### config.mk
export PLATFORM = ihp-sg13g2
export DESIGN_NAME = xadc_scan_pwm
export DESIGN_NICKNAME = d
export VERILOG_FILES = /design/src/rtl/xadc_scan_pwm.sv
export SDC_FILE = /design/constraint.sdc
export NUM_CORES = 1
export LEC_CHECK = 0
export ABC_AREA = 0
export BUFFER_PORTS_ARGS = -buffer_cell sg13g2_buf_2
export CAP_MARGIN = 20
export CORE_ASPECT_RATIO = 0.9
export CORE_UTILIZATION = 61
export DETAILED_ROUTE_END_ITERATION = 8
export PLACE_DENSITY = 0.87
export SETUP_SLACK_MARGIN = 0.2
export SYNTH_ARGS = -nofsm -noshare
export SYNTH_HDL_FRONTEND = slang
export SYNTH_SLANG_ARGS = --single-unit
### constraint.sdc
create_clock -name clk -period 3.3 [get_ports clk]
set_input_delay 0.33 -clock clk [delete_from_list [all_inputs] [get_ports clk]]
set_output_delay 0.33 -clock clk [all_outputs]
set_load 0.005 [all_outputs]
### src/rtl/xadc_scan_pwm.sv
// XADC DRP round-robin read sequencer with one registered PWM output per channel.
// Optional averaging of four reads per published sample: define XADC_SCAN_AVG_EN.
module xadc_scan_pwm #(
    parameter int               N_CH        = 4,
    parameter logic [N_CH*7-1:0] CH_ADDR    = {7'h16, 7'h1F, 7'h17, 7'h1E},
    parameter int               PWM_PERIOD  = 4070,
    parameter logic [11:0]      NOISE_MASK  = 12'hFF0,
    parameter int               RDY_TIMEOUT = 255
) (
    input  logic               clk,
    input  logic               rst,
    input  logic [N_CH-1:0]    ch_en,
    input  logic               eoc,
    output logic [6:0]         drp_daddr,
    output logic               drp_den,
    input  logic               drp_drdy,
    input  logic [15:0]        drp_do,
    output logic [12*N_CH-1:0] sample,
    output logic [N_CH-1:0]    sample_valid,
    output logic               timeout_err,
    output logic [N_CH-1:0]    pwm_out
);
    localparam int SW = (N_CH > 1) ? $clog2(N_CH) : 1;
    localparam int TW = $clog2(RDY_TIMEOUT + 1);
    localparam int PW = $clog2(PWM_PERIOD + 1);

    typedef enum logic [2:0] {IDLE, WAIT_EOC, REQ, WAIT_RDY, NEXT} state_t;

    state_t          state_q, state_d;
    logic [SW-1:0]   sel;
    logic [TW-1:0]   tcnt;
    logic [PW-1:0]   pcnt;
    logic            accept, tmo_hit;
    logic [3:0]      unused_do_lsbs;

    assign unused_do_lsbs = drp_do[3:0];

    function automatic logic [SW-1:0] first_set(input logic [N_CH-1:0] en);
        first_set = '0;
        for (int k = N_CH - 1; k >= 0; k--)
            if (en[k]) first_set = SW'(k);
    endfunction

    // Circular search starting after cur; lands back on cur if it is the only one set.
    function automatic logic [SW-1:0] next_set(input logic [N_CH-1:0] en, input logic [SW-1:0] cur);
        logic found;
        int   idx;
        next_set = cur;
        found    = 1'b0;
        for (int k = 1; k <= N_CH; k++) begin
            idx = (int'(cur) + k) % N_CH;
            if (!found && en[idx]) begin
                next_set = SW'(idx);
                found    = 1'b1;
            end
        end
    endfunction

    always_comb begin
        state_d = state_q;
        drp_den = 1'b0;
        accept  = 1'b0;
        tmo_hit = 1'b0;
        case (state_q)
            IDLE:     if (|ch_en) state_d = WAIT_EOC;
            WAIT_EOC: if (!(|ch_en)) state_d = IDLE;
                      else if (eoc)  state_d = REQ;
            REQ: begin
                drp_den = 1'b1;
                state_d = WAIT_RDY;
            end
            WAIT_RDY: begin
                if (drp_drdy) begin
                    accept  = ch_en[sel];
                    state_d = NEXT;
                end else if (int'(tcnt) == RDY_TIMEOUT - 1) begin
                    tmo_hit = 1'b1;
                    state_d = NEXT;
                end
            end
            NEXT:     state_d = (|ch_en) ? WAIT_EOC : IDLE;
            default:  state_d = IDLE;
        endcase
    end

    always_ff @(posedge clk) begin
        if (rst) begin
            state_q     <= IDLE;
            sel         <= '0;
            drp_daddr   <= CH_ADDR[6:0];
            tcnt        <= '0;
            timeout_err <= 1'b0;
        end else begin
            state_q     <= state_d;
            timeout_err <= tmo_hit;
            case (state_q)
                IDLE:     if (|ch_en) sel <= first_set(ch_en);
                WAIT_EOC: if (eoc && (|ch_en)) drp_daddr <= CH_ADDR[7*int'(sel) +: 7];
                REQ:      tcnt <= '0;
                WAIT_RDY: if (!drp_drdy) tcnt <= tcnt + 1'b1;
                NEXT:     if (|ch_en) sel <= next_set(ch_en, sel);
                default:  ;
            endcase
        end
    end

    always_ff @(posedge clk) begin
        if (rst || int'(pcnt) == PWM_PERIOD) pcnt <= '0;
        else                                 pcnt <= pcnt + 1'b1;
    end

    for (genvar i = 0; i < N_CH; i++) begin : g_ch
        logic [11:0] s_q;
        logic        v_q, p_q, hit;

        assign hit = accept && (int'(sel) == i);

`ifdef XADC_SCAN_AVG_EN
        logic [13:0] acc, sum;
        logic [1:0]  rcnt;

        assign sum = acc + 14'(drp_do[15:4]);

        always_ff @(posedge clk) begin
            if (rst || !ch_en[i]) begin
                acc  <= '0;
                rcnt <= '0;
            end else if (hit) begin
                acc  <= (rcnt == 2'd3) ? 14'd0 : sum;
                rcnt <= rcnt + 1'b1;
            end
        end

        always_ff @(posedge clk) begin
            if (rst) begin
                s_q <= '0;
                v_q <= 1'b0;
            end else begin
                v_q <= hit && (rcnt == 2'd3);
                if (hit && (rcnt == 2'd3)) s_q <= sum[13:2];
            end
        end
`else
        always_ff @(posedge clk) begin
            if (rst) begin
                s_q <= '0;
                v_q <= 1'b0;
            end else begin
                v_q <= hit;
                if (hit) s_q <= drp_do[15:4];
            end
        end
`endif

        // Masking drops ADC noise so near-zero readings stay fully dark.
        always_ff @(posedge clk) begin
            if (rst) p_q <= 1'b0;
            else     p_q <= ch_en[i] && (int'(pcnt) < int'(s_q & NOISE_MASK));
        end

        assign sample[12*i +: 12] = s_q;
        assign sample_valid[i]    = v_q;
        assign pwm_out[i]         = p_q;
    end

endmodule

Word level (Yosys, flattened, before mapping)

Cells that the tools add are included.

Register bits after elaboration: 89
Bits of input ports: 24
Output and inout port bits: 65
Word-level logic and storage cells: 135

$add $sub $neg: 6
Multipliers: 1
$lt $le $gt $ge: 9
Eq/ne operators: 15
Shift operators: 1
Muxes and demuxes: 50
Bitwise logic cells: 5
Reductions and logical operators: 30

Operators with widths:

| kind                                                                         | count |
|---|---|
| 12-bit < comparator                                                          | 4 |
| 28-bit by 6-bit variable part select with 7-bit output, first input constant | 1 |
| 1-bit two-way mux                                                            | 26 |
| 2-bit two-way mux                                                            | 10 |
| 3-bit by 4-bit < comparator with 1-bit output, second input constant         | 4 |
| 8-bit case mux with 2 select lines                                           | 1 |
| 3-bit two-way mux                                                            | 5 |
| 3-bit case mux with 5 select lines                                           | 1 |
| 12-bit by 1-bit adder with 12-bit output, second input constant              | 1 |
| 12-bit by 6-bit equality test with 1-bit output, second input constant       | 1 |
| 1-bit logical AND                                                            | 12 |
| 1-bit binary-select mux with 2-bit select                                    | 5 |
| 8-bit by 1-bit adder with 8-bit output, second input constant                | 1 |
| 8-bit by 2-bit equality test with 1-bit output, second input constant        | 1 |
| 8-bit two-way mux                                                            | 1 |
| 2-bit OR reduction                                                           | 4 |
| 3-bit by 2-bit equality test with 1-bit output, second input constant        | 2 |
| 2-bit != test, second input constant                                         | 3 |
| 3-bit != test, second input constant                                         | 2 |
| 3-bit by 2-bit multiplier with 5-bit output, first input constant            | 1 |
| 5-bit != test, second input constant                                         | 1 |
| 2-bit by 1-bit adder with 2-bit output, second input constant                | 2 |
| 2-bit adder, second input constant                                           | 2 |
| 1-bit AND, first input constant                                              | 4 |
| 17 further kinds                                                             | 22 |

Logic depth before layout (Yosys ltp)

Gate-level depths: netlist of run 1.

Word-level depth: 27
Depth in mapped cells: 10
Depth with buffers taken out: 5

Worst setup path before layout of run 1

OpenSTA, ideal clock, no wires.

Path kind: input to register
From: input ch_en[2]
To: register sel[1]
Library setup time: 132 ps
Arrival: 1,027 ps
Data required time: 3,168 ps
Setup slack: 2,141 ps
Cell stages on the path: 6
Buffers on the path: 1
Path through: buf_8 nor4_2 nand2b_1 or4_2 a221oi_1 a221oi_1

Word-level cells in the longest chain between the ends: 24
Elaborated cells between the ends (all ways): 44
Those cells by class: 3 x eq/ne; 33 x mux; 8 x reduce/logical

RTL lines:

| what                                                 | line | text |
|---|---|---|
| from (decl)                                          | 12   | `input logic [N_CH-1:0] ch_en,` |
| 1-bit binary-select mux with 2-bit select            | 52   | `if (!found && en[idx]) begin` |
| 1-bit two-way mux (not written as such) (2 in a row) | 52   |  |
| 1-bit two-way mux                                    | 52   |  |
| 1-bit two-way mux                                    | 101  | `NEXT: if (\|ch_en) sel <= next_set(ch_en, sel);` |
| 1-bit two-way mux                                    | 96   | `case (state_q)` |
| 1-bit two-way mux                                    | 87   | `if (rst) begin` |
| 1-bit zero test                                      | 52   |  |
| 1-bit logical AND                                    | 52   |  |
| [... 7 more ...]                                     | -    |  |
| 1-bit two-way mux                                    | 101  |  |
| 1-bit two-way mux                                    | 96   |  |
| 1-bit two-way mux                                    | 87   |  |
| 1-bit zero test                                      | 52   |  |
| 1-bit logical AND                                    | 52   |  |
| 2-bit two-way mux                                    | 52   |  |
| 2-bit two-way mux                                    | 101  |  |
| 2-bit case mux with 2 select lines                   | 96   |  |
| to (signal assigned)                                 | 97   | `IDLE: if (\|ch_en) sel <= first_set(ch_en);` |
| to (signal assigned)                                 | 101  |  |
| to (decl)                                            | 30   | `logic [SW-1:0] sel;` |

Several ways; a longest one is shown, not always the timed one. The select of a mux whose other input is x is not followed.
A chain may end at the register's enable or synchronous reset.

Final worst setup path of run 1

From: register state_q[0]
To: register g_ch[1].s_q[7]

Word-level cells in the longest chain between the ends: 3

RTL lines:

| what                                           | line | text |
|---|---|---|
| from (decl)                                    | 29   | `state_t state_q, state_d;` |
| from (signal assigned)                         | 94   | `state_q <= state_d;` |
| 3-bit by 2-bit equality test with 1-bit output | 64   | `case (state_q)` |
| 1-bit two-way mux                              | 64   |  |
| 1-bit logical AND                              | 116  | `assign hit = accept && (int'(sel) == i);` |
| to (signal assigned)                           | 150  | `if (hit) s_q <= drp_do[15:4];` |
| to (decl)                                      | 113  | `logic [11:0] s_q;` |

No other way between the ends.

==> impl_metrics.tcl, run 1 <==
set metrics [dict create \
    max_freq_mhz 563 \
    nNetsFinal 732 \
    drv_cap 0 \
    status "finished with violations" \
    routed_via_density 5.76 \
    skew_ns 0.00276 \
    ys_ff_latch 84 \
    crit_family "simple AND/OR/NAND/NOR gates" \
    syn_avg_cell_area_sq_um 16.1 \
    gp_congestion 0.528 \
    p_leak_nw 286 \
    violations "max-fanout violations" \
    cp_data_arrival_time_ns 1.99 \
    worst-path-max-fanout 8 \
    antenna_found_initial 0 \
    post_cts_resized 0 \
    irDropWorstVdd_v 0.00360 \
    cts_buffers 17 \
    synthCells 545 \
    placed_area_sq_mm 0.00966 \
    report.final.slew_viol_count 0 \
    drc 0 \
    clock_latency_ns 0.34 \
    place_inst 689 \
    grt_use_total_pct 10.1 \
    critPathMaxStageDelay_ns 0.58 \
    dp_hpwl_um 13700 \
    drt_pass1_iterations 4 \
    grt_pass1_wl_um 27400 \
    cp_num_buf_inv 1 \
    drt_first_iter_violations 289 \
    pwr_density_cell_mw_per_mm2 214 \
    synth_top_area_share_pct 46.9 \
    drive_gt1_share_pct 23.7 \
    ys_seq_area_share_pct 46.9 \
    grt_pass1_vias 4192 \
    diodes 0 \
    fin_ws_ns 1.52 \
    syn-cell-area_sq_mm 0.00877 \
    period_needed_ns 1.78 \
    tap-cell-count 0 \
    tightest_slew_ns 0.638 \
    grt_overflow 0 \
    synth.most_common_cell "dfrbpq_1" \
    synth_common_cells "dfrbpq_1, nand2_1, a21oi_1, nand2_2, nor2_1" \
    final_core_util_pct 73.4 \
    cp_slowest_cell "nand4_1" \
    cp_cell_sequence "and2_2 > nor2b_2 > nand4_1 > buf_1 > nand2_2 > a21oi_2" \
    hold_buffers 0 \
    wl_per_cell_um 24.2 \
    hold_viol 0 \
    ctsHtreeMaxLevel 4 \
    drv_fanout 1 \
    ios 89 \
    end_kind "flip-flop" \
    root_buffer "buf_4" \
    rsz0062_at_grt "false" \
    cts_num_sinks 84 \
    yosysWarnings 1 \
    dieArea_sq_mm 0.0240 \
    startpoint_type "flip-flop" \
    clk_pin_slew_worst_paths_ns 0.04 \
    fin_setup_tns_ns 0 \
    finalCritPeriodShare_pct 53.8 \
    numPortBuffers 79 \
    critical_path_class "reg2reg" \
    worstPathRequired_ns 3.52 \
    grt_max_degree 17 \
    routed_wl_um 17400 \
    rows 29 \
    yosysTopAreaCell "dfrbpq_1" \
    cts_setup_buffers 0 \
    core_sq_mm 0.0138 \
    stdcell_count 718 \
    synth_cell_types 44 \
    via_count 4139 \
    ys_top_cells_by_area "dfrbpq_1, nand2_1, nand2_2" \
    final_area_sq_mm 0.0101 \
    ys.flop_type "dfrbpq_1" \
    initial_utilization_pct 63.6 \
    ant_nets 0 \
    area_growth_pct 15.3 \
    dp_slack_ns 1.43 \
    die_w_um 161 \
    hold_path.class "in2reg" \
    slew_headroom_pct 74.6 \
    die_h_um 149 \
    clk_path_buf_depth 2 \
    setup_viol_count_final 0 \
    cts_tree "done" \
]
area by class of cell:
type,count,area (sq um)
multi-input combinational,388,3860
clock buffer,17,392
tie,89,646
clock inverter,12,65.3
inverter,18,99.8
sequential,84,4120
fill,622,3670
timing repair buffer,110,942
final timing paths:
check	start	endpoint	slack, ns	depth (start not counted)
worst max-delay path	state_q[0]	g_ch[1].s_q[7]	1.52	6
worst min-delay path	drp_do[15]	g_ch[1].s_q[11]	0.18	3
worst max register to register	state_q[0]	g_ch[1].s_q[7]	1.52	6
worst min register to register	g_ch[3].s_q[1]	g_ch[3].s_q[1]	0.30	2
metrics by stage:
step	hold slack, ns	power (W)
3_5_place_dp	0.291	0.00153
5_1_grt	0.155	0.00224
2_1_floorplan	0.281	0.00151
4_1_cts	0.166	0.00218
3_3_place_gp	0.287	0.00152
6_report	0.179	0.00217
flip-flops by register name (all words and copies together) (netlist names):
name,cells
sel,2
pcnt,12
drp_daddr,2
tcnt,8
g_ch.v_q,4
g_ch.s_q,48
state_q,3
g_ch.p_q,4
timeout_err,1
worst reg2reg max path: stages, from the launching register on:
cell	delay [ns]
dfrbpq_1	0.28
and2_2	0.17
nor2b_2	0.20
nand4_1	0.58
buf_1	0.29
nand2_2	0.07
a21oi_2	0.06
report_power, final:
part           total, W  internal [W]  switching (W)
registers       0.00140       0.00139     0.00000941
clock network  0.000648      0.000377       0.000271
logic          0.000119     0.0000435      0.0000756
total           0.00217       0.00181       0.000356
cell families (layout without fill, tap and decap cells):
logic type | Yosys count | in the layout | share of synthesized area (%)
AO/OA/AOI/OAI | 106 | 106 | 13.3
XOR/XNOR | 16 | 16 | 2.65
other | 2 | 89 | 0.165
flip-flops | 84 | 84 | 46.9
multiplexers | 3 | 3 | 0.848
buffers and inverters | 71 | 157 | 8.94
AND/OR/NAND/NOR | 263 | 263 | 27.2
placed cells by master (no fill, tap or decap), types with 3 or more instances in the layout:
| cell type | count |
|---|---|
| buf_2 | 79 |
| buf_8 | 16 |
| dfrbpq_1 | 84 |
| nand4_1 | 4 |
| a21oi_2 | 20 |
| nor3_1 | 6 |
| nand2b_1 | 21 |
| a21o_1 | 7 |
| a22oi_1 | 7 |
| inv_1 | 29 |
| a21oi_1 | 38 |
| buf_1 | 31 |
| nand3_1 | 14 |
| xnor2_1 | 10 |
| nand2_2 | 38 |
| and2_1 | 7 |
| a221oi_1 | 10 |
| and3_2 | 3 |
| xor2_1 | 6 |
| nor2b_1 | 27 |
| tiehi | 87 |
| o21ai_1 | 23 |
| nor4_1 | 8 |
| nor2_1 | 38 |
| nand2_1 | 74 |
| nand3b_1 | 5 |
| or2_1 | 4 |
per-layer routing:
layer	wire, um	vias up	global-route usage [%]	share of wire [%]
Metal5	3	-	0	0.017
Metal4	895	2	0.441	5.2
Metal3	7620	154	15.0	44
Metal2	8860	1865	26.5	51
Metal1	-	2118	-	-
Power figures use the tool's default switching activity.
==> run 2: changes to the inputs <==
--- a/config.mk
+++ b/config.mk
@@ -5,13 +5,13 @@
 export SDC_FILE = /design/constraint.sdc
 export NUM_CORES = 1
 export LEC_CHECK = 0
-export ABC_AREA = 0
+export ABC_AREA = 1
 export BUFFER_PORTS_ARGS = -buffer_cell sg13g2_buf_2
 export CAP_MARGIN = 20
 export CORE_ASPECT_RATIO = 0.9
-export CORE_UTILIZATION = 61
+export CORE_UTILIZATION = 56
 export DETAILED_ROUTE_END_ITERATION = 8
-export PLACE_DENSITY = 0.87
+export PLACE_DENSITY = 0.82
 export SETUP_SLACK_MARGIN = 0.2
 export SYNTH_ARGS = -nofsm -noshare
 export SYNTH_HDL_FRONTEND = slang
==> constraint.sdc (replaced) <==
create_clock -name clk -period 1.8 [get_ports clk]
set_input_delay 0.18 -clock clk [delete_from_list [all_inputs] [get_ports clk]]
set_output_delay 0.18 -clock clk [all_outputs]
set_load 0.005 [all_outputs]
==> run 2 against run 1 <==
Against the previous run: critical path type unchanged; die area grew 0.46%; highest routed layer is now Metal4; flip-flop and latch count is the same; final area decreased by 4.0%; worst hold slack got worse by 0.14 ns; clock skew increased by 0.0033 ns; clock power grew 81%; sequential power increased by 85%; global-route usage down 1.2 points; first-iteration DRC count up 2.4%; routed wire length down 9.9%; synthesized cell count is 2.0% higher; the run still ends with max-fanout violations unresolved; utilization shrank 3.2 points.
==> impl_metrics.tcl, run 2 <==
set metrics [dict create \
    rows 29 \
    violations "max-fanout violations" \
    reg2reg_slack_ns 0.33 \
    p_comb_share_pct 7.0 \
    end_kind "flip-flop" \
    seq_area_sq_mm 0.00412 \
    drv_fanout 1 \
    nNetsFinal 758 \
    wl_per_cell_um 21.0 \
    drt_pass1_iterations 4 \
    drive_gt1_share_pct 16.7 \
    regMostFlops "g_ch.s_q" \
    rsz0062_at_grt "false" \
    die_w_um 162 \
    hold_path.class "in2reg" \
    tightest_slew_ns 0.341 \
    root_buffer "buf_4" \
    r2r_cells 9 \
    critical_path_class "reg2reg" \
    synthCells 556 \
    synth_top_area_share_pct 50.8 \
    yosysTopAreaCell "dfrbpq_1" \
    gp_congestion 0.553 \
    ant_nets 0 \
    max_freq_mhz 681 \
    cts_tree "done" \
    p_switching_w 0.000690 \
    synth_cell_types 30 \
    grt_pass1_wl_um 24800 \
    final_common_cell "inv_1" \
    ios 89 \
    layout_common_cells "inv_1, tiehi, buf_2, dfrbpq_1, nand2_1" \
    worstHoldStart "drp_do[7]" \
    syn_avg_cell_area_sq_um 14.6 \
    largest_register_ffs 48 \
    cts_num_sinks 84 \
    rr_endpoint "g_ch[3].s_q[6]" \
    p_leak_nw 307 \
    ys_seq_area_share_pct 50.8 \
    dieArea_sq_mm 0.0241 \
    antenna_found_initial 0 \
    pwr_density_cell_mw_per_mm2 416 \
    period_needed_ns 1.47 \
    cp_data_arrival_time_ns 1.67 \
    report.final.slew_viol_count 0 \
    die_h_um 149 \
    ys_ff_latch 84 \
    dp_hpwl_um 12600 \
    routed_wl_um 15600 \
    r2r_start "sel[1]" \
    slew_headroom_pct 86.4 \
    largestRegisters "g_ch.s_q (48), pcnt (12), tcnt (8)" \
    sw_frac_of_total_pct 17.1 \
    area_growth_pct 19.9 \
    hold_viol 0 \
    fin_ws_ns 0.332 \
    whs_ns 0.0382 \
    worst-path-max-fanout 8 \
    grt_pass1_vias 3985 \
    drt_first_iter_violations 296 \
    dp_slack_ns 0.258 \
    n_fill_cell 673 \
    synth.most_common_cell "inv_1" \
    routed_via_density 5.49 \
    finalCritPeriodShare_pct 81.6 \
    grt_use_total_pct 8.90 \
    grt_overflow 0 \
    p_seq_share_pct 64.1 \
    diodes 0 \
    tap-cell-count 0 \
    ys.flop_type "dfrbpq_1" \
    fin_setup_tns_ns 0 \
    drv_cap 0 \
    synth_common_cells "inv_1, dfrbpq_1, nand2_1" \
    clk_path_buf_depth 2 \
    final_core_util_pct 70.2 \
    p_clk_share_pct 28.9 \
    worstPathRequired_ns 2.01 \
    grt_max_degree 17 \
    irDropWorstVdd_v 0.00583 \
    core_sq_mm 0.0138 \
    multi_input_area_sq_mm 0.00294 \
    internal_power_w 0.00335 \
    startpoint_type "flip-flop" \
    ctsHtreeMaxLevel 4 \
    status "finished with violations" \
    hold_end "g_ch[3].s_q[3]" \
    via_count 4087 \
    numPortBuffers 79 \
    cts_buffers 17 \
    ys_top_cells_by_area "dfrbpq_1, a21oi_1, o21ai_1" \
    yosysWarnings 1 \
    min_path_cells 3 \
    clk_pin_slew_worst_paths_ns 0.03 \
    initial_utilization_pct 58.5 \
    drc 0 \
    skew_ns 0.00603 \
    clock_latency_ns 0.33 \
    syn-cell-area_sq_mm 0.00810 \
    setup_viol_count_final 0 \
]
run 2: cell count changes in the layout (fill, tap and decap cells not counted), sizes merged, moves of 7 or more:
cell	before	now
o21ai	23	67
nor2b	28	3
a221oi	10	0
inv	30	105
a21oi	58	68
nand2b	22	4
nor4	10	3
a22oi	7	19
and2	8	1
a21o	8	0
xnor2	10	2
nor3	7	25
nand2	112	79
run 2: cell families after synthesis:
group | count (synthesis) | share of synthesized area [%]
flops | 84 | 50.8
simple gates | 178 | 18.1
compound gates | 154 | 17.7
buf+inv | 135 | 12.7
other cells | 2 | 0.179
xor+xnor | 3 | 0.538
run 2: final cells by class:
cell class                      count  area share, %
Sequential cell                    84           42.4
Tie cell                           89           6.65
Clock buffer                       17           4.04
Inverter                           93           5.49
Clock inverter                     12          0.673
Multi-Input combinational cell    335           30.3
Timing Repair Buffer              114           10.5
run 2: power groups by stage:
stage | logic (W) | clock network, W | registers (W)
detailed placement | 0.000272 | 0 | 0.00262
floorplan | 0.000207 | 0 | 0.00261
finish | 0.000283 | 0.00117 | 0.00259
global placement | 0.000263 | 0 | 0.00262
CTS | 0.000275 | 0.00119 | 0.00259
global route | 0.000319 | 0.00126 | 0.00259
run 2: metrics by stage:
step / cell area, sq um / total power (W) / instances
floorplan: 8730 / 0.00282 / 643
global placement: 9190 / 0.00288 / 710
detailed placement: 9190 / 0.00289 / 710
CTS: 9670 / 0.00406 / 740
global route: 9710 / 0.00417 / 744
finish: 9710 / 0.00404 / 744
run 2: what timing repair did:
item                                   4_1_cts  5_1_grt
endpoints found under the hold margin        1        0
setup buffers                                0        4
hold buffers                                 1        0
resized for setup                            0        2
setup endpoints to repair                    0       15
run 2: worst max path at each step:
stage / from / end / slack, ns
4_1_cts: sel[1] / g_ch[2].s_q[10] / 0.25
3_3_place_gp: sel[0] / g_ch[2].s_q[10] / 0.29
5_1_grt: sel[0] / g_ch[3].s_q[0] / 0.21
2_1_floorplan: sel[0] / g_ch[3].s_q[7] / 0.66
6_report: sel[1] / g_ch[3].s_q[6] / 0.33
3_5_place_dp: sel[1] / g_ch[0].s_q[5] / 0.26
run 2: metal layers:
layer	wire length (um)	vias up	global-route usage, %
Metal1	-	2138	-
Metal2	8030	1841	22.5
Metal3	7000	108	14.1
Metal4	609	0	0.0765
Metal5	0	-	0
run 2: critical path, stage by stage, from the launching register on:
cell and delay, ns:
dfrbpq_1 0.28, inv_2 0.11, nand3_1 0.09, nand2_2 0.06, nor3_2 0.15, and2_1 0.25, inv_8 0.06, buf_1 0.15
o21ai_1 0.13, a21oi_1 0.06
==> run 3: changes to the inputs <==
--- a/config.mk
+++ b/config.mk
@@ -5,11 +5,11 @@
 export SDC_FILE = /design/constraint.sdc
 export NUM_CORES = 1
 export LEC_CHECK = 0
-export ABC_AREA = 1
+export ABC_AREA = 0
 export BUFFER_PORTS_ARGS = -buffer_cell sg13g2_buf_2
 export CAP_MARGIN = 20
 export CORE_ASPECT_RATIO = 0.9
-export CORE_UTILIZATION = 56
+export CORE_UTILIZATION = 57
 export DETAILED_ROUTE_END_ITERATION = 8
 export PLACE_DENSITY = 0.82
 export SETUP_SLACK_MARGIN = 0.2
==> constraint.sdc (replaced) <==
create_clock -name clk -period 1.5 [get_ports clk]
set_input_delay 0.15 -clock clk [delete_from_list [all_inputs] [get_ports clk]]
set_output_delay 0.15 -clock clk [all_outputs]
set_load 0.005 [all_outputs]
==> run 3 against run 2 <==
Against the previous run: setup slack worse by 0.050 ns; power up 18%; flip-flop and latch count unchanged; sequential share of layout area down 2.7 points; the run still ends with max-fanout violations unresolved; via count up 0.46%; count of clock-buffer cells in the layout unchanged; largest cell class unchanged; critical endpoint is now g_ch[1].s_q[10].
==> impl_metrics.tcl, run 3 (synthesis results as in run 1) <==
set metrics [dict create \
    period_needed_ns 1.22 \
    multi_input_area_sq_mm 0.00386 \
    largestRegisters "g_ch.s_q (48), pcnt (12), tcnt (8)" \
    hold_viol 0 \
    dp_hpwl_um 13800 \
    numPortBuffers 79 \
    violations "max-fanout violations" \
    die_h_um 153 \
    stdcell_count 734 \
    dieArea_sq_mm 0.0253 \
    drv_cap 0 \
    tap-cell-count 0 \
    n_fill_cell 709 \
    final_area_sq_mm 0.0104 \
    crit_family "simple AND/OR/NAND/NOR gates" \
    gp_congestion 0.503 \
    status "finished with violations" \
    pwr_density_cell_mw_per_mm2 461 \
    layout_common_cells "buf_2, tiehi, dfrbpq_1, nand2_1" \
    cp_slowest_cell "dfrbpq_2" \
    die_w_um 166 \
    use_metal2_pct 24.2 \
    hold_path.class "in2reg" \
    routed_via_density 5.59 \
    worstPathRequired_ns 1.70 \
    rows 30 \
    fin_setup_tns_ns 0 \
    irDropWorstVdd_v 0.0102 \
    antenna_found_initial 0 \
    use_metal3_pct 14.7 \
    placed_area_sq_mm 0.00973 \
    busiest_layer "Metal2" \
    setup_viol_count_final 0 \
    core_sq_mm 0.0148 \
    p_leak_nw 329 \
    cp_cell_sequence "and2_2 > nor2b_2 > and4_2 > buf_4 > nand2_2 > a21oi_2" \
    grt_pass1_wl_um 27700 \
    cts_tree "done" \
    drc 0 \
    clock_latency_ns 0.33 \
    clk_pin_slew_worst_paths_ns 0.04 \
    report.final.slew_viol_count 0 \
    area_growth_pct 18.2 \
    final_common_cell "buf_2" \
    cts_num_sinks 84 \
    drive_gt1_share_pct 25.5 \
    seq_area_sq_mm 0.00412 \
    via_count 4106 \
    tightest_slew_ns 0.250 \
    dp_slack_ns 0.173 \
    startpoint_type "flip-flop" \
    root_buffer "buf_4" \
    ios 89 \
    initial_utilization_pct 59.5 \
    drv_fanout 1 \
    finalCritPeriodShare_pct 81.2 \
    final_core_util_pct 70.3 \
    grt_use_total_pct 9.49 \
    cts_buffers 17 \
    rsz0062_at_grt "false" \
    fin_ws_ns 0.282 \
    reg2reg_slack_ns 0.28 \
    grt_max_degree 17 \
    regMostFlops "g_ch.s_q" \
    use_metal4_pct 0.234 \
    worst-path-max-fanout 8 \
    end_kind "flip-flop" \
    drt_first_iter_violations 273 \
    max_freq_mhz 821 \
    ant_nets 0 \
    ctsHtreeMaxLevel 4 \
    routed_wl_um 17500 \
    diodes 0 \
    skew_ns 0.00365 \
    clk_path_buf_depth 2 \
    grt_overflow 0 \
    wl_per_cell_um 23.8 \
    place_inst 694 \
    critPathMaxStageDelay_ns 0.23 \
    largest_register_ffs 48 \
    slew_headroom_pct 90.0 \
    grt_pass1_vias 4203 \
    critical_path_class "reg2reg" \
    cp_num_buf_inv 1 \
    cp_data_arrival_time_ns 1.42 \
    nNetsFinal 748 \
    drt_pass1_iterations 5 \
]
==> run 3: changes by cell type in the layout (fill, tap and decap cells not counted), sizes merged, moves of 10 or more <==
| cell | delta |
|---|---|
| inv | -75 |
| o21ai | -44 |
| nand2 | +33 |
| nor2b | +25 |
| nand2b | +18 |
| nor3 | -18 |
| a22oi | -12 |
| a21oi | -10 |
| a221oi | +10 |
==> run 3: tightest hold or removal path, cell delays in order <==
cell and delay [ns]:
buf_2 0.08, nand2_2 0.04, a21oi_2 0.04
==> run 3: layout make-up <==
class                           instances  share of cell area (%)
Clock inverter                         12                   0.630
Sequential cell                        84                    39.7
Clock buffer                           17                    3.78
Timing Repair Buffer                  126                    11.4
Tie cell                               89                    6.23
Inverter                               18                   0.980
Multi-Input combinational cell        388                    37.2
==> run 3: report_power, final <==
group / switching, W / total [W] / internal (W)
registers: 0.0000243 / 0.00308 / 0.00306
clock network: 0.000603 / 0.00143 / 0.000828
logic: 0.000163 / 0.000272 / 0.000108
==> run 3: routing by layer <==
layer | routed length, um | vias up | share of wire (%)
Metal1 | - | 2139 | -
Metal2 | 9170 | 1844 | 52
Metal3 | 7560 | 123 | 43
Metal4 | 755 | 0 | 4.3
Metal5 | 0 | - | 0
==> run 3: timing repair <==
| action | in CTS | in global routing |
|---|---|---|
| hold buffers | 5 | 2 |
| setup buffers | 3 | 1 |
| gates cloned | 0 | 0 |
| endpoints found under the setup margin | 21 | 46 |
| pin swaps | 2 | 2 |
| resized for setup | 3 | 8 |
| hold endpoints to repair | 7 | 4 |
==> run 3: final timing paths <==
kind,endpoint,depth (start not counted),from
worst min register to register,g_ch[3].s_q[0],2,g_ch[3].s_q[0]
worst max-delay path,g_ch[1].s_q[10],6,state_q[0]
worst max register to register,g_ch[1].s_q[10],6,state_q[0]
worst min-delay path,g_ch[3].s_q[9],3,drp_do[13]
==> run 3: through the flow <==
stage          power [W]  hold WS [ns]
5_1_grt          0.00494      0.000901
4_1_cts          0.00479      0.000746
3_5_place_dp     0.00336         0.292
6_report         0.00478        0.0159
3_3_place_gp     0.00335         0.286
2_1_floorplan    0.00332         0.249
